<file path="config.mk">
export PLATFORM = asap7
export DESIGN_NAME = hdlc_rx_deframer_flat
export DESIGN_NICKNAME = d
export VERILOG_FILES = /design/src/rtl/hdlc_pkg.sv /design/src/rtl/hdlc_rx_deframer_if.sv /design/src/rtl/hdlc_rx_pattern_detect.sv /design/src/rtl/hdlc_rx_deframer.sv /design/src/flat_wrapper.sv
export SDC_FILE = /design/constraint.sdc
export NUM_CORES = 1
export LEC_CHECK = 0
export BUFFER_PORTS_ARGS = -buffer_cell BUFx2_ASAP7_75t_R
export CORE_MARGIN = 0.75
export CORE_UTILIZATION = 54
export CORNER = BC
export DETAILED_ROUTE_END_ITERATION = 16
export PLACE_DENSITY = 0.78
export SYNTH_ARGS = -nofsm -noshare
export SYNTH_HDL_FRONTEND = slang
export SYNTH_SLANG_ARGS = --single-unit
</file>
<file path="constraint.sdc">
# times in ps, capacitances in fF
create_clock -name Clk -period 190 [get_ports Clk]
set_clock_uncertainty 15 [all_clocks]
set_input_delay 19 -clock Clk [delete_from_list [all_inputs] [get_ports Clk]]
set_output_delay 19 -clock Clk [all_outputs]
set_load 1 [all_outputs]
</file>
<file path="src/rtl/hdlc_pkg.sv">
// Shared constants and state encoding for the HDLC receive deframer.
package hdlc_pkg;

  localparam logic [7:0] FLAG_PATTERN = 8'h7E;
  // a 0 followed by seven 1s, oldest bit in bit 0
  localparam logic [7:0] ABORT_PATTERN = 8'hFE;
  localparam int ABORT_ONES = 7;
  localparam int STUFF_ONES = 5;
  localparam int MIN_BYTES  = 3;

  typedef enum logic [1:0] {
    HUNT = 2'd0,
    SYNC = 2'd1,
    DATA = 2'd2
  } rx_state_t;

endpackage

</file>
<file path="src/rtl/hdlc_rx_deframer_if.sv">
// Serial input and frame/byte status bundle of the HDLC receive deframer.
interface hdlc_rx_deframer_if;
  logic       RxEN;
  logic       Rx;
  logic       Rx_FlagDetect;
  logic       Rx_AbortDetect;
  logic       Rx_ValidFrame;
  logic       Rx_NewByte;
  logic [7:0] Rx_Data;
  logic       Rx_EoF;
  logic       Rx_FrameError;
  logic       Rx_AbortSignal;
  logic [7:0] Rx_FrameBytes;

  modport master (
    output RxEN, Rx,
    input  Rx_FlagDetect, Rx_AbortDetect, Rx_ValidFrame, Rx_NewByte, Rx_Data,
           Rx_EoF, Rx_FrameError, Rx_AbortSignal, Rx_FrameBytes
  );

  modport slave (
    input  RxEN, Rx,
    output Rx_FlagDetect, Rx_AbortDetect, Rx_ValidFrame, Rx_NewByte, Rx_Data,
           Rx_EoF, Rx_FrameError, Rx_AbortSignal, Rx_FrameBytes
  );
endinterface

</file>
<file path="src/rtl/hdlc_rx_pattern_detect.sv">
// Rx input register, 8-bit history window, flag/abort match and oldest-bit emission.
module hdlc_rx_pattern_detect
  import hdlc_pkg::*;
(
  input  logic Clk,
  input  logic Rst,
  input  logic en_i,
  input  logic rx_i,
  output logic flag_o,
  output logic abort_o,
  output logic bit_o,
  output logic bit_vld_o
);

  logic       rxd_q;
  logic [7:0] win_q, win_d;
  logic [7:0] vld_q, vld_d;
  logic       flag_q, flag_d;
  logic       abort_q, abort_d;

  // vld marks window slots holding bits received after the last delimiter,
  // so delimiter bits are never emitted as data
  always_comb begin
    win_d   = {rxd_q, win_q[7:1]};
    flag_d  = en_i && (win_d == FLAG_PATTERN);
    abort_d = en_i && (win_d == ABORT_PATTERN);
    vld_d   = (flag_d || abort_d || !en_i) ? 8'h00 : {1'b1, vld_q[7:1]};
  end

  always_ff @(posedge Clk or posedge Rst) begin
    if (Rst) begin
      rxd_q   <= 1'b1;
      win_q   <= 8'hFF;
      vld_q   <= 8'h00;
      flag_q  <= 1'b0;
      abort_q <= 1'b0;
    end else begin
      rxd_q   <= rx_i;
      win_q   <= win_d;
      vld_q   <= vld_d;
      flag_q  <= flag_d;
      abort_q <= abort_d;
    end
  end

  assign flag_o    = flag_q;
  assign abort_o   = abort_q;
  assign bit_o     = win_q[0];
  assign bit_vld_o = vld_q[0];

endmodule

</file>
<file path="src/rtl/hdlc_rx_deframer.sv">
// HDLC receive front end: frame FSM, zero removal, byte assembly and frame status strobes.
//   state | meaning
//   HUNT  | waiting for a flag
//   SYNC  | flag(s) seen, waiting for first data bit
//   DATA  | delivering frame bits
module hdlc_rx_deframer
  import hdlc_pkg::*;
(
  input  logic               Clk,
  input  logic               Rst,
  hdlc_rx_deframer_if.slave  rx_if
);

  logic flag, abort, rx_bit, bit_vld;

  hdlc_rx_pattern_detect u_detect (
    .Clk       (Clk),
    .Rst       (Rst),
    .en_i      (rx_if.RxEN),
    .rx_i      (rx_if.Rx),
    .flag_o    (flag),
    .abort_o   (abort),
    .bit_o     (rx_bit),
    .bit_vld_o (bit_vld)
  );

  rx_state_t  state_q, state_d;
  logic [2:0] ones_q, ones_d;
  logic [2:0] bitcnt_q, bitcnt_d;
  logic [7:0] shreg_q, shreg_d;
  logic [7:0] data_q, data_d;
  logic [7:0] bytes_q, bytes_d;
  logic       newbyte_q, newbyte_d;
  logic       eof_q, eof_d;
  logic       ferr_q, ferr_d;
  logic       abrt_q, abrt_d;
  logic       take_bit;
  logic [2:0] ones_base, cnt_base;

  always_comb begin
    state_d   = state_q;
    ones_d    = ones_q;
    bitcnt_d  = bitcnt_q;
    shreg_d   = shreg_q;
    data_d    = data_q;
    bytes_d   = bytes_q;
    newbyte_d = 1'b0;
    eof_d     = 1'b0;
    ferr_d    = 1'b0;
    abrt_d    = 1'b0;
    take_bit  = 1'b0;
    // the first bit of a frame starts from fresh counters
    ones_base = (state_q == DATA) ? ones_q   : 3'd0;
    cnt_base  = (state_q == DATA) ? bitcnt_q : 3'd0;

    if (!rx_if.RxEN) begin
      state_d  = HUNT;
      ones_d   = 3'd0;
      bitcnt_d = 3'd0;
      shreg_d  = 8'h00;
      data_d   = 8'h00;
      bytes_d  = 8'h00;
    end else begin
      unique case (state_q)
        HUNT: if (flag) state_d = SYNC;
        SYNC: begin
          if (abort) begin
            state_d = HUNT;
          end else if (bit_vld) begin
            state_d  = DATA;
            bytes_d  = 8'h00;
            take_bit = 1'b1;
          end
        end
        DATA: begin
          if (flag) begin
            state_d = SYNC;
            eof_d   = 1'b1;
            ferr_d  = (bitcnt_q != 3'd0) || (bytes_q < 8'(MIN_BYTES));
          end else if (abort) begin
            state_d = HUNT;
            eof_d   = 1'b1;
            abrt_d  = 1'b1;
          end else if (bit_vld) begin
            take_bit = 1'b1;
          end
        end
        default: state_d = HUNT;
      endcase
    end

    if (take_bit) begin
      if (!rx_bit && (ones_base == 3'(STUFF_ONES))) begin
        ones_d = 3'd0;
      end else begin
        ones_d   = rx_bit ? ((ones_base == 3'd7) ? 3'd7 : ones_base + 3'd1) : 3'd0;
        shreg_d  = {rx_bit, shreg_q[7:1]};
        bitcnt_d = cnt_base + 3'd1;
        if (cnt_base == 3'd7) begin
          data_d    = shreg_d;
          newbyte_d = 1'b1;
          if (bytes_d != 8'hFF) bytes_d = bytes_d + 8'd1;
        end
      end
    end
  end

  always_ff @(posedge Clk or posedge Rst) begin
    if (Rst) begin
      state_q   <= HUNT;
      ones_q    <= 3'd0;
      bitcnt_q  <= 3'd0;
      shreg_q   <= 8'h00;
      data_q    <= 8'h00;
      bytes_q   <= 8'h00;
      newbyte_q <= 1'b0;
      eof_q     <= 1'b0;
      ferr_q    <= 1'b0;
      abrt_q    <= 1'b0;
    end else begin
      state_q   <= state_d;
      ones_q    <= ones_d;
      bitcnt_q  <= bitcnt_d;
      shreg_q   <= shreg_d;
      data_q    <= data_d;
      bytes_q   <= bytes_d;
      newbyte_q <= newbyte_d;
      eof_q     <= eof_d;
      ferr_q    <= ferr_d;
      abrt_q    <= abrt_d;
    end
  end

  assign rx_if.Rx_FlagDetect  = flag;
  assign rx_if.Rx_AbortDetect = abort;
  assign rx_if.Rx_ValidFrame  = (state_q == DATA);
  assign rx_if.Rx_NewByte     = newbyte_q;
  assign rx_if.Rx_Data        = data_q;
  assign rx_if.Rx_EoF         = eof_q;
  assign rx_if.Rx_FrameError  = ferr_q;
  assign rx_if.Rx_AbortSignal = abrt_q;
  assign rx_if.Rx_FrameBytes  = bytes_q;

endmodule

</file>
<file path="src/flat_wrapper.sv">
// flat-port wrapper written by rule: the top's interface ports become plain ports
module hdlc_rx_deframer_flat import hdlc_pkg::*;
  (Clk, Rst, rx_if_RxEN, rx_if_Rx, rx_if_Rx_FlagDetect, rx_if_Rx_AbortDetect, rx_if_Rx_ValidFrame, rx_if_Rx_NewByte, rx_if_Rx_Data, rx_if_Rx_EoF, rx_if_Rx_FrameError, rx_if_Rx_AbortSignal, rx_if_Rx_FrameBytes);
  hdlc_rx_deframer_if rx_if_i ();
  input  logic Clk;
  input  logic Rst;
  input wire logic [$bits(rx_if_i.RxEN)-1:0] rx_if_RxEN;
  input wire logic [$bits(rx_if_i.Rx)-1:0] rx_if_Rx;
  output wire logic [$bits(rx_if_i.Rx_FlagDetect)-1:0] rx_if_Rx_FlagDetect;
  output wire logic [$bits(rx_if_i.Rx_AbortDetect)-1:0] rx_if_Rx_AbortDetect;
  output wire logic [$bits(rx_if_i.Rx_ValidFrame)-1:0] rx_if_Rx_ValidFrame;
  output wire logic [$bits(rx_if_i.Rx_NewByte)-1:0] rx_if_Rx_NewByte;
  output wire logic [$bits(rx_if_i.Rx_Data)-1:0] rx_if_Rx_Data;
  output wire logic [$bits(rx_if_i.Rx_EoF)-1:0] rx_if_Rx_EoF;
  output wire logic [$bits(rx_if_i.Rx_FrameError)-1:0] rx_if_Rx_FrameError;
  output wire logic [$bits(rx_if_i.Rx_AbortSignal)-1:0] rx_if_Rx_AbortSignal;
  output wire logic [$bits(rx_if_i.Rx_FrameBytes)-1:0] rx_if_Rx_FrameBytes;
  assign rx_if_i.RxEN = rx_if_RxEN;
  assign rx_if_i.Rx = rx_if_Rx;
  assign rx_if_Rx_FlagDetect = rx_if_i.Rx_FlagDetect;
  assign rx_if_Rx_AbortDetect = rx_if_i.Rx_AbortDetect;
  assign rx_if_Rx_ValidFrame = rx_if_i.Rx_ValidFrame;
  assign rx_if_Rx_NewByte = rx_if_i.Rx_NewByte;
  assign rx_if_Rx_Data = rx_if_i.Rx_Data;
  assign rx_if_Rx_EoF = rx_if_i.Rx_EoF;
  assign rx_if_Rx_FrameError = rx_if_i.Rx_FrameError;
  assign rx_if_Rx_AbortSignal = rx_if_i.Rx_AbortSignal;
  assign rx_if_Rx_FrameBytes = rx_if_i.Rx_FrameBytes;
  hdlc_rx_deframer u_core (.Clk(Clk), .Rst(Rst), .rx_if(rx_if_i));
endmodule
</file>
# After elaboration in Yosys (flattened, before gate mapping)
# Index checks and enable logic that the tools add are counted.
[totals]
n_memories = 0
ram_bits = 0
out_inout_bits = 23
register_bits = 55
wordCells = 93
mem_bits_ro = 0
latch_bits = 0
input_bits = 4
[classes]
eq_ne = 12
magnitude_cmp = 1
reduce_logical = 11
div_mod_pow = 0
n_mux = 51
n_mul = 0
shifts = 0
bitwise_logic = 0
addsub = 3
[op_table]
columns = ["operator", "count"]
rows = [
  ["8-bit two-way mux", 16],
  ["3-bit two-way mux", 10],
  ["1-bit two-way mux", 17],
  ["2-bit two-way mux", 6],
  ["3-bit equality test, second input constant", 3],
  ["8-bit by 1-bit adder with 8-bit output, second input constant", 1],
  ["8-bit by 7-bit equality test with 1-bit output, second input constant", 1],
  ["8-bit equality test, second input constant", 1],
  ["8-bit by 2-bit less-than comparator with 1-bit output, second input constant", 1],
  ["8-bit != test, second input constant", 1],
  ["3-bit by 1-bit adder with 3-bit output, second input constant", 2],
  ["2-bit one-hot mux with 3 select lines", 1],
  ["4-bit by 2-bit != test with 1-bit output, second input constant", 1],
  ["4-bit != test, second input constant", 1],
  ["1-bit logical AND", 3],
  ["1-bit logical OR", 3],
  ["3-bit != test, second input constant", 1],
  ["3-bit AND reduction", 1],
  ["3-bit nonzero test", 1],
  ["2-bit by 1-bit equality test with 1-bit output, second input constant", 1],
  ["2-bit equality test, second input constant", 1],
  ["1-bit zero test", 2],
  ["2-bit zero test", 1],
  ["2-bit by 1-bit != test with 1-bit output, second input constant", 1],
  ["1-bit one-hot mux with 2 select lines", 1],
]

# Longest topological paths before layout
# Gate-level depths: netlist of run 1.
[depth]
ltp_word = 9
ltp_mapped = 8
mapped_depth_nobuf = 6

# By module
# A second synthesis of run 1 with hierarchy kept.
[hier_totals]
cells_unflattened = 244
area_unflattened_um2 = 36.275
[by_module_without_submodules]
columns = ["module", "seq_area_each_um2", "area_each_um2", "cells_each", "n_inst"]
rows = [
  ["hdlc_rx_deframer", 13.268, 26.638, 189, 1],
  ["hdlc_rx_pattern_detect", 7.203, 9.637, 55, 1],
]

# Least setup slack after synthesis of run 1
# Ideal clock, no wire load.
[synth_timing]
path_type = "reg2reg"
start = "reg u_core.state_q[0]"
end = "reg u_core.bytes_q[1] (netlist: u_core.rx_if.Rx_FrameBytes[1])"
path_slack_ps = -21.9
setup_time_ps = 15.5
required_ps = 159.5
period_less_slack_ps = 211.9
arrival_ps = 181.4
path_stages_with_launch = 8
n_path_buf = 2
cell_sequence = "DFFASRHQNx1 -> INVx4 -> OR3x2 -> AO221x1 -> BUFx6f -> BUFx12f -> OA31x2 -> AOI211x1"
[synth_between]
elab_chain_len = 8
word_cells_on_any_way = 17
cone_classes = "add/sub (1); eq/ne (5); mux (10); reduce/logical (1)"
[synth_rtl]
columns = ["element", "line", "source"]
rows = [
  ["start: declaration", "hdlc_rx_deframer.sv:27", "rx_state_t state_q, state_d;"],
  ["start signal: assignment", "hdlc_rx_deframer.sv:121", "state_q <= state_d;"],
  ["2-bit by 1-bit equality test with 1-bit output", "hdlc_rx_deframer.sv:64", "unique case (state_q)"],
  ["8-bit two-way mux", "hdlc_rx_deframer.sv:64", ""],
  ["8-bit two-way mux", "hdlc_rx_deframer.sv:56", "if (!rx_if.RxEN) begin"],
  ["8-bit by 1-bit adder with 8-bit output / 8-bit != test (equally long branches)", "hdlc_rx_deframer.sv:102", "if (bytes_d != 8'hFF) bytes_d = bytes_d + 8'd1;"],
  ["8-bit two-way mux", "hdlc_rx_deframer.sv:102", ""],
  ["8-bit two-way mux", "hdlc_rx_deframer.sv:99", "if (cnt_base == 3'd7) begin"],
  ["8-bit two-way mux", "hdlc_rx_deframer.sv:93", "if (!rx_bit && (ones_base == 3'(STUFF_ONES))) begin"],
  ["8-bit two-way mux *", "hdlc_rx_deframer.sv:92", "if (take_bit) begin"],
  ["net u_core.bytes_d[1]", "hdlc_rx_deframer.sv:32", "logic [7:0] bytes_q, bytes_d;"],
  ["end signal: assignment", "hdlc_rx_deframer.sv:126", "bytes_q <= bytes_d;"],
  ["end: declaration", "hdlc_rx_deframer.sv:32", ""],
]
# The timed path passes the listed nets; every way through them passes the cells marked *.
# A chain may end at the register's enable or synchronous reset.

# Worst setup path in the final report of run 1
[layout_timing]
start = "reg u_core.state_q[0]"
end = "reg u_core.bytes_q[0] (netlist: u_core.rx_if.Rx_FrameBytes[0])"
# The elaborated chain is that of the path after synthesis.

==> flow_summary.toml, run 1 <==
[pwr]
p_leak_uw = 0.0276
vdd_drop_max_v = 0.00402
p_per_area_mw_per_mm2 = 9500

[cells_and_area]
area_growth_pct = 31.1
n_fill_cell = 357
final_layout_size_suffix_gt1_share_pct = 38.1
antenna_cells = 0
fin_util_pct = 72.1
nets = 399

[setup_path]
crit_type = "flip-flop to flip-flop"
rr_worst_depth = 6
rr_startpoint = "u_core.state_q[0]"
worstPathArrival_ps = 227
path_cells = "BUFx3 > BUFx3 > OR4x2 > AND2x2 > AND5x2 > AOI21x1"
start_kind = "flip-flop"
crit_path_end_kind = "flip-flop"
cp_max_fo = 9
cpMaxStageDelayCell = "DFFASRHQNx1"
r2r_end = "u_core.rx_if.Rx_FrameBytes[0]"
path_common_cell = "BUFx3"
r2r_slack_ps = -23
required_ps = 204
cpPeakStageDelay_ps = 56

[global_route]
grt_pass1_wl_mm = 1.21
grt_overflow = 0
grt_pass1_vias = 2682
use_m2_pct = 21.9
globalRoute.busiestLayer = "M2"
groute.usage.overall_pct = 9.42
grt_start_max_net_pins = 55
use_m4_pct = 2.02
grt_use_m3_pct = 19.7

[yosys]
netlist_area_um2 = 39.0
synth_seq_cells = 54
yosysMostFrequentCell = "DFFASRHQNx1"
synth.distinct_cells = 39
synth_top_area_share_pct = 52.5
synth-main-ff-cell = "DFFASRHQNx1"
syn-instance-count = 257
yosys_warnings = 1
netlist_top_cells_count = "DFFASRHQNx1, INVx1, NOR2x1"
synthArstFlopShare_pct = 100
synthTopCellsByArea = "DFFASRHQNx1, INVx1, NOR2x1"
yosysSeqAreaShare_pct = 52.5
syn_area_per_cell_um2 = 0.152
synth_top_cell_by_area = "DFFASRHQNx1"

[routing]
drtIter0Drc = 64
wl_per_cell_um = 1.63
drc = 0
wl_m2_um = 240
wl_m3_um = 398
m4_length_um = 88
vias_per_cell = 6.41
via_count = 2934
wl_um = 747
drt_pass1_iterations = 4
ant_nets = 0

[cts]
cts_tree = "done"
cts_inserted_buffers = 5
clkSinkCount = 54
htree_levels = 2
worstSkewPairLatency_ps = 43
clk_pin_slew_ps = 35
cts_buffer_depth = 2
root_buffer = "BUFx2"

[status]
status = "finished with violations"
violations = "negative setup slack"

[sta]
min_period_ps = 213
tns_ps = -522
rsz0062_at_grt = "true"
setup_viol = 30
worst_pin_slew_ps = 78.0
slew_headroom_pct = 75.6
finalCritPeriodShare_pct = 112
slew_violations = 0
layout_setup_ws_ps = -23.1
finalHoldViolCount = 0
clock.fmax_mhz = 4690

[min_path]
hold_class = "primary input to asynchronous set/reset pin"

[floorplanning]
start_util_pct = 55.0
core_area_um2 = 71.0
die_y_um = 10
dieArea_um2 = 100
rows = 31
fp.dieW_um = 10
io_pins = 27

[placed_design]
dpl.hpwl_um = 536
port_buffers = 26
gp_congestion = 0.584

[run]
cap_violations = 0
-- worst max path at each step --
stage	endpoint	slack, ps	startpoint	cells after the start
4_1_cts	u_core.shreg_q[6]	-21	u_core.state_q[1]	7
3_3_place_gp	u_core.rx_if.Rx_FrameBytes[5]	-15	u_core.state_q[1]	5
2_1_floorplan	u_core.rx_if.Rx_FrameBytes[1]	-20	u_core.state_q[0]	7
5_1_grt	u_core.rx_if.Rx_FrameBytes[0]	-26	u_core.state_q[0]	6
6_report	u_core.rx_if.Rx_FrameBytes[0]	-23	u_core.state_q[0]	6
3_5_place_dp	u_core.rx_if.Rx_FrameBytes[5]	-19	u_core.state_q[1]	5
-- registers in the layout, indices dropped and copies added (netlist names) --
register                     cells
u_core.bitcnt_q                  3
u_core.ones_q                    3
u_core.rx_if.Rx_AbortSignal      1
u_core.rx_if.Rx_Data             8
u_core.rx_if.Rx_EoF              1
u_core.rx_if.Rx_FrameBytes       8
u_core.rx_if.Rx_FrameError       1
u_core.rx_if.Rx_NewByte          1
u_core.shreg_q                   7
u_core.state_q                   2
u_core.u_detect.abort_o          1
u_core.u_detect.flag_o           1
u_core.u_detect.rxd_q            1
u_core.u_detect.vld_q            8
u_core.u_detect.win_q            8
-- logic make-up after synthesis --
| family | share of synthesized area [%] |
|---|---|
| AOI/OAI and AO/OA | 16.8 |
| and+or+nand+nor | 21.5 |
| xor gates and xnor gates | 0.411 |
| buffers and inverters | 8.67 |
| other | 0.112 |
| DFF | 52.5 |
-- per-stage QoR --
step	instance area (um2)	setup slack, ps	hold slack, ps	power, uW	instances
floorplan	41.7	-20.5	-5.97	296	310
global placement	47.9	-14.8	5.14	304	428
CTS	50.0	-21.1	2.59	485	451
global route	51.1	-26.4	0.859	500	458
finish	51.1	-23.1	0.0903	486	458
detailed placement	47.9	-18.7	5.13	304	428
-- cell type report --
| class | instances | area [um2] | area share (%) |
|---|---|---|---|
| Clock buffer | 6 | 0.437 | 0.855 |
| Clock inverter | 2 | 0.160 | 0.314 |
| Inverter | 51 | 2.41 | 4.70 |
| Multi-Input combinational cell | 142 | 16.0 | 31.2 |
| Sequential cell | 54 | 20.5 | 40.0 |
| Tap cell | 62 | 1.81 | 3.53 |
| Tie cell | 54 | 2.36 | 4.62 |
| Timing Repair Buffer | 87 | 7.52 | 14.7 |
-- layout by cell type, fill, tap and decap left out, types with 6 or more instances in the layout --
master | Yosys | routed
AND2x2 | 7 | 6
AND3x1 | 9 | 7
AND4x1 | 11 | 10
AO21x1 | 14 | 13
BUFx2 | 7 | 38
BUFx3 | 1 | 48
BUFx6f | 1 | 6
DFFASRHQNx1 | 54 | 54
INVx1 | 45 | 44
NOR2x1 | 16 | 15
OA211x2 | 9 | 9
OAI21x1 | 7 | 7
OR3x1 | 15 | 14
OR4x1 | 8 | 8
TIEHIx1 | 1 | 54
-- critical path: cells and delay by family (launching register included) --
family / cells / cell delay [ps]
simple gates: 3 / 82
flops: 1 / 56
buf+inv: 2 / 36
compound gates: 1 / 9
-- layer usage --
layer  vias up  part of all wire, %
M7           -                    0
M6           0                    0
M5           0                  2.8
M4          30                   12
M3         231                   53
M2        1573                   32
M1        1100                    -
-- power by group --
| part | internal (uW) | total (uW) | switching, uW |
|---|---|---|---|
| logic | 10.2 | 41.6 | 31.3 |
| clock network | 50.0 | 186 | 136 |
| registers | 256 | 258 | 2.29 |
-- what timing repair did --
| item | in CTS | in global routing |
|---|---|---|
| setup buffers | 7 | 8 |
| endpoints found under the hold margin | 55 | 0 |
| pin swaps | 9 | 14 |
| resized for setup | 10 | 9 |
| hold buffers | 6 | 0 |
| endpoints found under the setup margin | 30 | 31 |
| gates cloned | 2 | 0 |
Note: power is estimated with default switching activity, not from simulation.
==> run 2, diff against run 1 <==
CORE_UTILIZATION = 55   (was 54)
CTS_BUF_LIST = BUFx4_ASAP7_75t_R BUFx8_ASAP7_75t_R   (was unset)
PLACE_DENSITY = 0.79   (was 0.78)
REMOVE_ABC_BUFFERS = 1   (was unset)
==> run 2 against run 1 <==
  * The flow still finishes with violations (negative setup slack)
  * Setup slack improved by 3.0 ps
  * Final cell count increased by 0.66%
  * Global-route usage increased by 0.53 points
  * Via count increased by 3.0%
  * Largest cell class unchanged
  * Flip-flop and latch count stayed put
  * Total power increased by 6.9%
  * Maximum frequency is 1.4% higher
==> flow_summary.toml, run 2 (same netlist as run 1, synthesis figures left out) <==
[pwr]
p_sw_share_pct = 32.5
p_per_area_mw_per_mm2 = 10100
clockPowerShare_pct = 41.7
p_leak_uw = 0.0283
internal_power_uw = 351
vdd_drop_max_v = 0.00554
pwr-share-comb_pct = 8.6
seq_power_share_pct = 49.7
switching_power_uw = 169

[cts]
cts_tree = "done"
cts_inserted_buffers = 5
htree_levels = 2
clkSinkCount = 54
root_buffer = "BUFx4"
worstSkewPairLatency_ps = 44
clk_pin_slew_ps = 22
cts_buffer_depth = 2

[global_route]
grt_overflow = 0
groute.usage.overall_pct = 9.95
grt_pass1_vias = 2805
grt_pass1_wl_mm = 1.29
grt_start_max_net_pins = 26

[setup_path]
start_kind = "flip-flop"
rr_startpoint = "u_core.state_q[1]"
worstPathArrival_ps = 235
crit_path_end_kind = "flip-flop"
path_common_cell = "BUFx6f"
endpoint = "u_core.rx_if.Rx_Data[1]"
crit_type = "flip-flop to flip-flop"
required_ps = 215
rr_worst_depth = 8
cpMaxStageDelayCell = "DFFASRHQNx1"
worstSetupStartpoint = "u_core.state_q[1]"
r2r_slack_ps = -20
cp_max_fo = 12
path_cells = "INVx2 > NAND2x2 > INVx3 > BUFx6f > AO221x1 > BUFx6f > OA211x2 > AO21x1"
r2r_end = "u_core.rx_if.Rx_Data[1]"
cpPeakStageDelay_ps = 59

[status]
violations = "negative setup slack"
status = "finished with violations"

[floorplanning]
io_pins = 27
core_area_um2 = 67.8
start_util_pct = 57.5
rows = 30
die_y_um = 9.92
dieArea_um2 = 98.4
fp.dieW_um = 9.92

[cells_and_area]
final_layout_size_suffix_gt1_share_pct = 37.4
n_fill_cell = 327
nets = 404
area_growth_pct = 32.3
fin_util_pct = 76.1
multi_input_area_um2 = 15.8
register_area_um2 = 20.5
layout.cells.non_filler = 461
antenna_cells = 0
final_cell_mix = "DFFASRHQNx1, TIEHIx1, BUFx3, INVx1, BUFx2"

[sta]
rsz0062_at_grt = "true"
slew_headroom_pct = 66.0
min_period_ps = 210
holdWs_ps = 3.41
clock.fmax_mhz = 4760
setup_viol = 27
slew_violations = 0
layout_setup_ws_ps = -20.0
finalCritPeriodShare_pct = 111
worst_pin_slew_ps = 109
finalHoldViolCount = 0

[routing]
wl_per_cell_um = 1.70
drt_pass1_iterations = 4
wl_m2_um = 261
top_layer = "M5"
vias_per_cell = 6.55
via_count = 3021
drtIter0Drc = 84
m4_length_um = 95
ant_nets = 0
drc = 0
wl_um = 785
wl_m3_um = 410

[placed_design]
gp_congestion = 0.603
dpl.hpwl_um = 547
place_inst = 429
port_buffers = 26

[min_path]
hold_class = "primary input to asynchronous set/reset pin"

[run]
cap_violations = 0
[run 2: critical path: cells and delay by family, from the launching register on]
| kind | cells | cell delay (ps) |
|---|---|---|
| AOI/OAI and AO/OA | 3 | 64 |
| buffers and inverters | 4 | 50 |
| DFF | 1 | 59 |
| and+or+nand+nor | 1 | 14 |
[run 2: final cells by class]
type                       count  area share, %
sequential                    54           39.7
multi-input combinational    143           30.6
timing repair buffer          91           15.6
inverter                      51           4.60
tie                           54           4.58
tap                           60           3.39
clock buffer                   6           1.19
clock inverter                 2          0.311
[run 2: layer usage]
layer	GRT usage, %	up-vias
M1	-	1113
M2	22.7	1624
M3	21.2	255
M4	2.23	29
M5	2.29	0
M6	0	0
M7	0	-
[run 2: how the worst min path moves through the flow]
stage,to,cells past startpoint
floorplan,u_core.u_detect.rxd_q,0
global placement,u_core.u_detect.rxd_q,1
detailed placement,u_core.u_detect.rxd_q,1
CTS,u_core.shreg_q[5],4
global route,u_core.shreg_q[5],4
finish,u_core.shreg_q[5],4
[run 2: stage by stage]
| stage | instance area [um2] | TNS (ps) | total power, uW | setup slack [ps] |
|---|---|---|---|---|
| after floorplan | 40.3 | -711 | 293 | -40.6 |
| after global placement | 47.9 | -348 | 306 | -19.0 |
| after detailed placement | 47.9 | -373 | 307 | -19.8 |
| after CTS | 50.6 | -392 | 522 | -20.0 |
| after global routing | 51.6 | -527 | 538 | -24.4 |
| final | 51.6 | -422 | 519 | -20.0 |
[run 2: power groups by stage]
stage                     Sequential [uW]  Combinational (uW)  Clock [uW]
after CTS                             258                43.1         220
after global routing                  259                47.6         232
after global placement                267                39.6           0
after detailed placement              267                40.0           0
final                                 258                44.6         217
after floorplan                       267                25.8           0
[run 2: repair_timing]
| action | in CTS | in global routing |
|---|---|---|
| hold endpoints to repair | 19 | 0 |
| hold buffers | 7 | 0 |
| setup buffers | 8 | 8 |
| gates resized for setup | 13 | 6 |
| endpoints found under the setup margin | 30 | 31 |
| pin swaps | 9 | 23 |
| cloned | 1 | 1 |
==> run 3, diff against run 2 <==
PLACE_DENSITY = 0.81   (was 0.79)
==> run 3 against run 2 <==
  * The flow still finishes with violations (negative setup slack)
  * Die area unchanged
  * Clock-buffer cell count is the same
  * Core utilization is the same
  * Via count increased by 0.60%
  * Sequential power hardly changed
  * Final cell count grew 0.43%
  * Worst hold slack improved by 1.3 ps
  * Combinational power decreased by 4%
  * Design area did not move
  * Setup slack worse by 1.9 ps
  * Total power rose by 2.2%
  * Largest cell class unchanged
==> flow_summary.toml, run 3 (same netlist as run 1, synthesis figures left out) <==
[setup_path]
cpPeakStageDelay_ps = 46
cp_max_fo = 8
crit_type = "flip-flop to flip-flop"
worstPathArrival_ps = 228
start_kind = "flip-flop"
path_cells = "BUFx3 > INVx4 > OR3x2 > AOI221x1 > BUFx3 > NAND2x2 > BUFx3 > AOI21x1"
cpMaxStageDelayCell = "DFFASRHQNx1"
rr_startpoint = "u_core.state_q[0]"
crit_path_end_kind = "flip-flop"
required_ps = 206
path_common_cell = "BUFx3"
worstSetupStartpoint = "u_core.state_q[0]"

[cells_and_area]
n_fill_cell = 304
final_layout_size_suffix_gt1_share_pct = 37.7
antenna_cells = 0
register_area_um2 = 20.5
area_growth_pct = 32.3
final_cell_mix = "DFFASRHQNx1, TIEHIx1, BUFx3, INVx1, BUFx2"
nets = 406
multi_input_area_um2 = 15.5

[cts]
htree_levels = 2
cts_inserted_buffers = 5
clkSinkCount = 54
clk_pin_slew_ps = 24
cts_tree = "done"
root_buffer = "BUFx4"
cts_buffer_depth = 2
worstSkewPairLatency_ps = 45

[sta]
rsz0062_at_grt = "true"
slew_headroom_pct = 76.5
slew_violations = 0
tns_ps = -440
worst_pin_slew_ps = 75.1
clock.fmax_mhz = 4720
layout_setup_ws_ps = -21.9
finalCritPeriodShare_pct = 112
setup_viol = 29
finalHoldViolCount = 0
min_period_ps = 212

[floorplanning]
start_util_pct = 57.5
fp.dieW_um = 9.92
core_area_um2 = 67.8
rows = 30
die_y_um = 9.92
io_pins = 27
dieArea_um2 = 98.4

[global_route]
groute.usage.overall_pct = 10.3
grt_start_max_net_pins = 55
grt_pass1_vias = 2766
grt_overflow = 0
grt_pass1_wl_mm = 1.30

[status]
status = "finished with violations"
violations = "negative setup slack"

[routing]
drt_pass1_iterations = 4
drtIter0Drc = 46
ant_nets = 0
wl_per_cell_um = 1.73
drc = 0
wl_um = 799
via_count = 3039
vias_per_cell = 6.56

[placed_design]
port_buffers = 26
gp_congestion = 0.614
dpl.hpwl_um = 554

[min_path]
min_from = "rx_if_Rx"
hold_class = "primary input to flip-flop"

[pwr]
p_leak_uw = 0.0291
vdd_drop_max_v = 0.00345
power_uw = 531
p_per_area_mw_per_mm2 = 10300

[run]
cap_violations = 0
-- run 3: layout make-up --
type	instances	area share, %
tie cells	54	4.58
clock inverters	2	0.282
well taps	60	3.39
inverters	51	4.60
flip-flops and latches	54	39.7
repair buffers	94	16.2
multi-input cells	142	30.0
clock buffers	6	1.33
-- run 3: worst paths after layout --
kind | end | slack (ps) | depth (start not counted)
setup / recovery | u_core.rx_if.Rx_FrameBytes[0] | -22 | 8
hold / removal | u_core.u_detect.rxd_q | 5 | 5
setup reg to reg | u_core.rx_if.Rx_FrameBytes[0] | -22 | 8
hold reg to reg | u_core.u_detect.win_q[3] | 18 | 1
max in group asynchronous | u_core.u_detect.win_q[0] | 115 | 5
min in group asynchronous | u_core.u_detect.vld_q[6] | 6 | 5
-- run 3: timing repair --
action,in CTS,in global routing
gates cloned,2,0
hold buffers,7,0
pin swaps,28,15
endpoints found under the setup margin,30,30
setup buffers,14,6
gates resized for setup,16,3
hold endpoints to repair,62,0
-- run 3: per-layer routing --
metal	wire (um)	up-vias	GRT usage (%)
M1	-	1114	-
M2	256	1663	22.7
M3	441	231	23.0
M4	82	31	2.03
M5	18	0	1.90
M6	0	0	0
M7	0	-	0
-- run 3: metrics by stage --
| step | cell area [um2] | util, % | cells | hold slack (ps) | worst slack, ps |
|---|---|---|---|---|---|
| after floorplan | 40.3 | - | 300 | -5.97 | -40.6 |
| after global routing | 51.6 | 76.1 | 463 | 4.37 | -23.9 |
| final | 51.6 | 76.1 | 463 | 4.76 | -21.9 |
| after detailed placement | 47.8 | 70.5 | 428 | 5.11 | -18.6 |
| after CTS | 51.1 | 75.4 | 458 | 3.55 | -16.4 |
| after global placement | 47.8 | 70.5 | 428 | 5.08 | -15.4 |
-- run 3: critical path: cells and delay by family (launching register included) --
| kind | cells | cell delay (ps) |
|---|---|---|
| AOI/OAI and AO/OA | 2 | 34 |
| buffers and inverters | 4 | 63 |
| DFF | 1 | 46 |
| and+or+nand+nor | 2 | 37 |
-- run 3: where the power goes --
group          internal (uW)  switching [uW]
registers                256            2.38
clock network           93.2             137
logic                   10.7            32.1
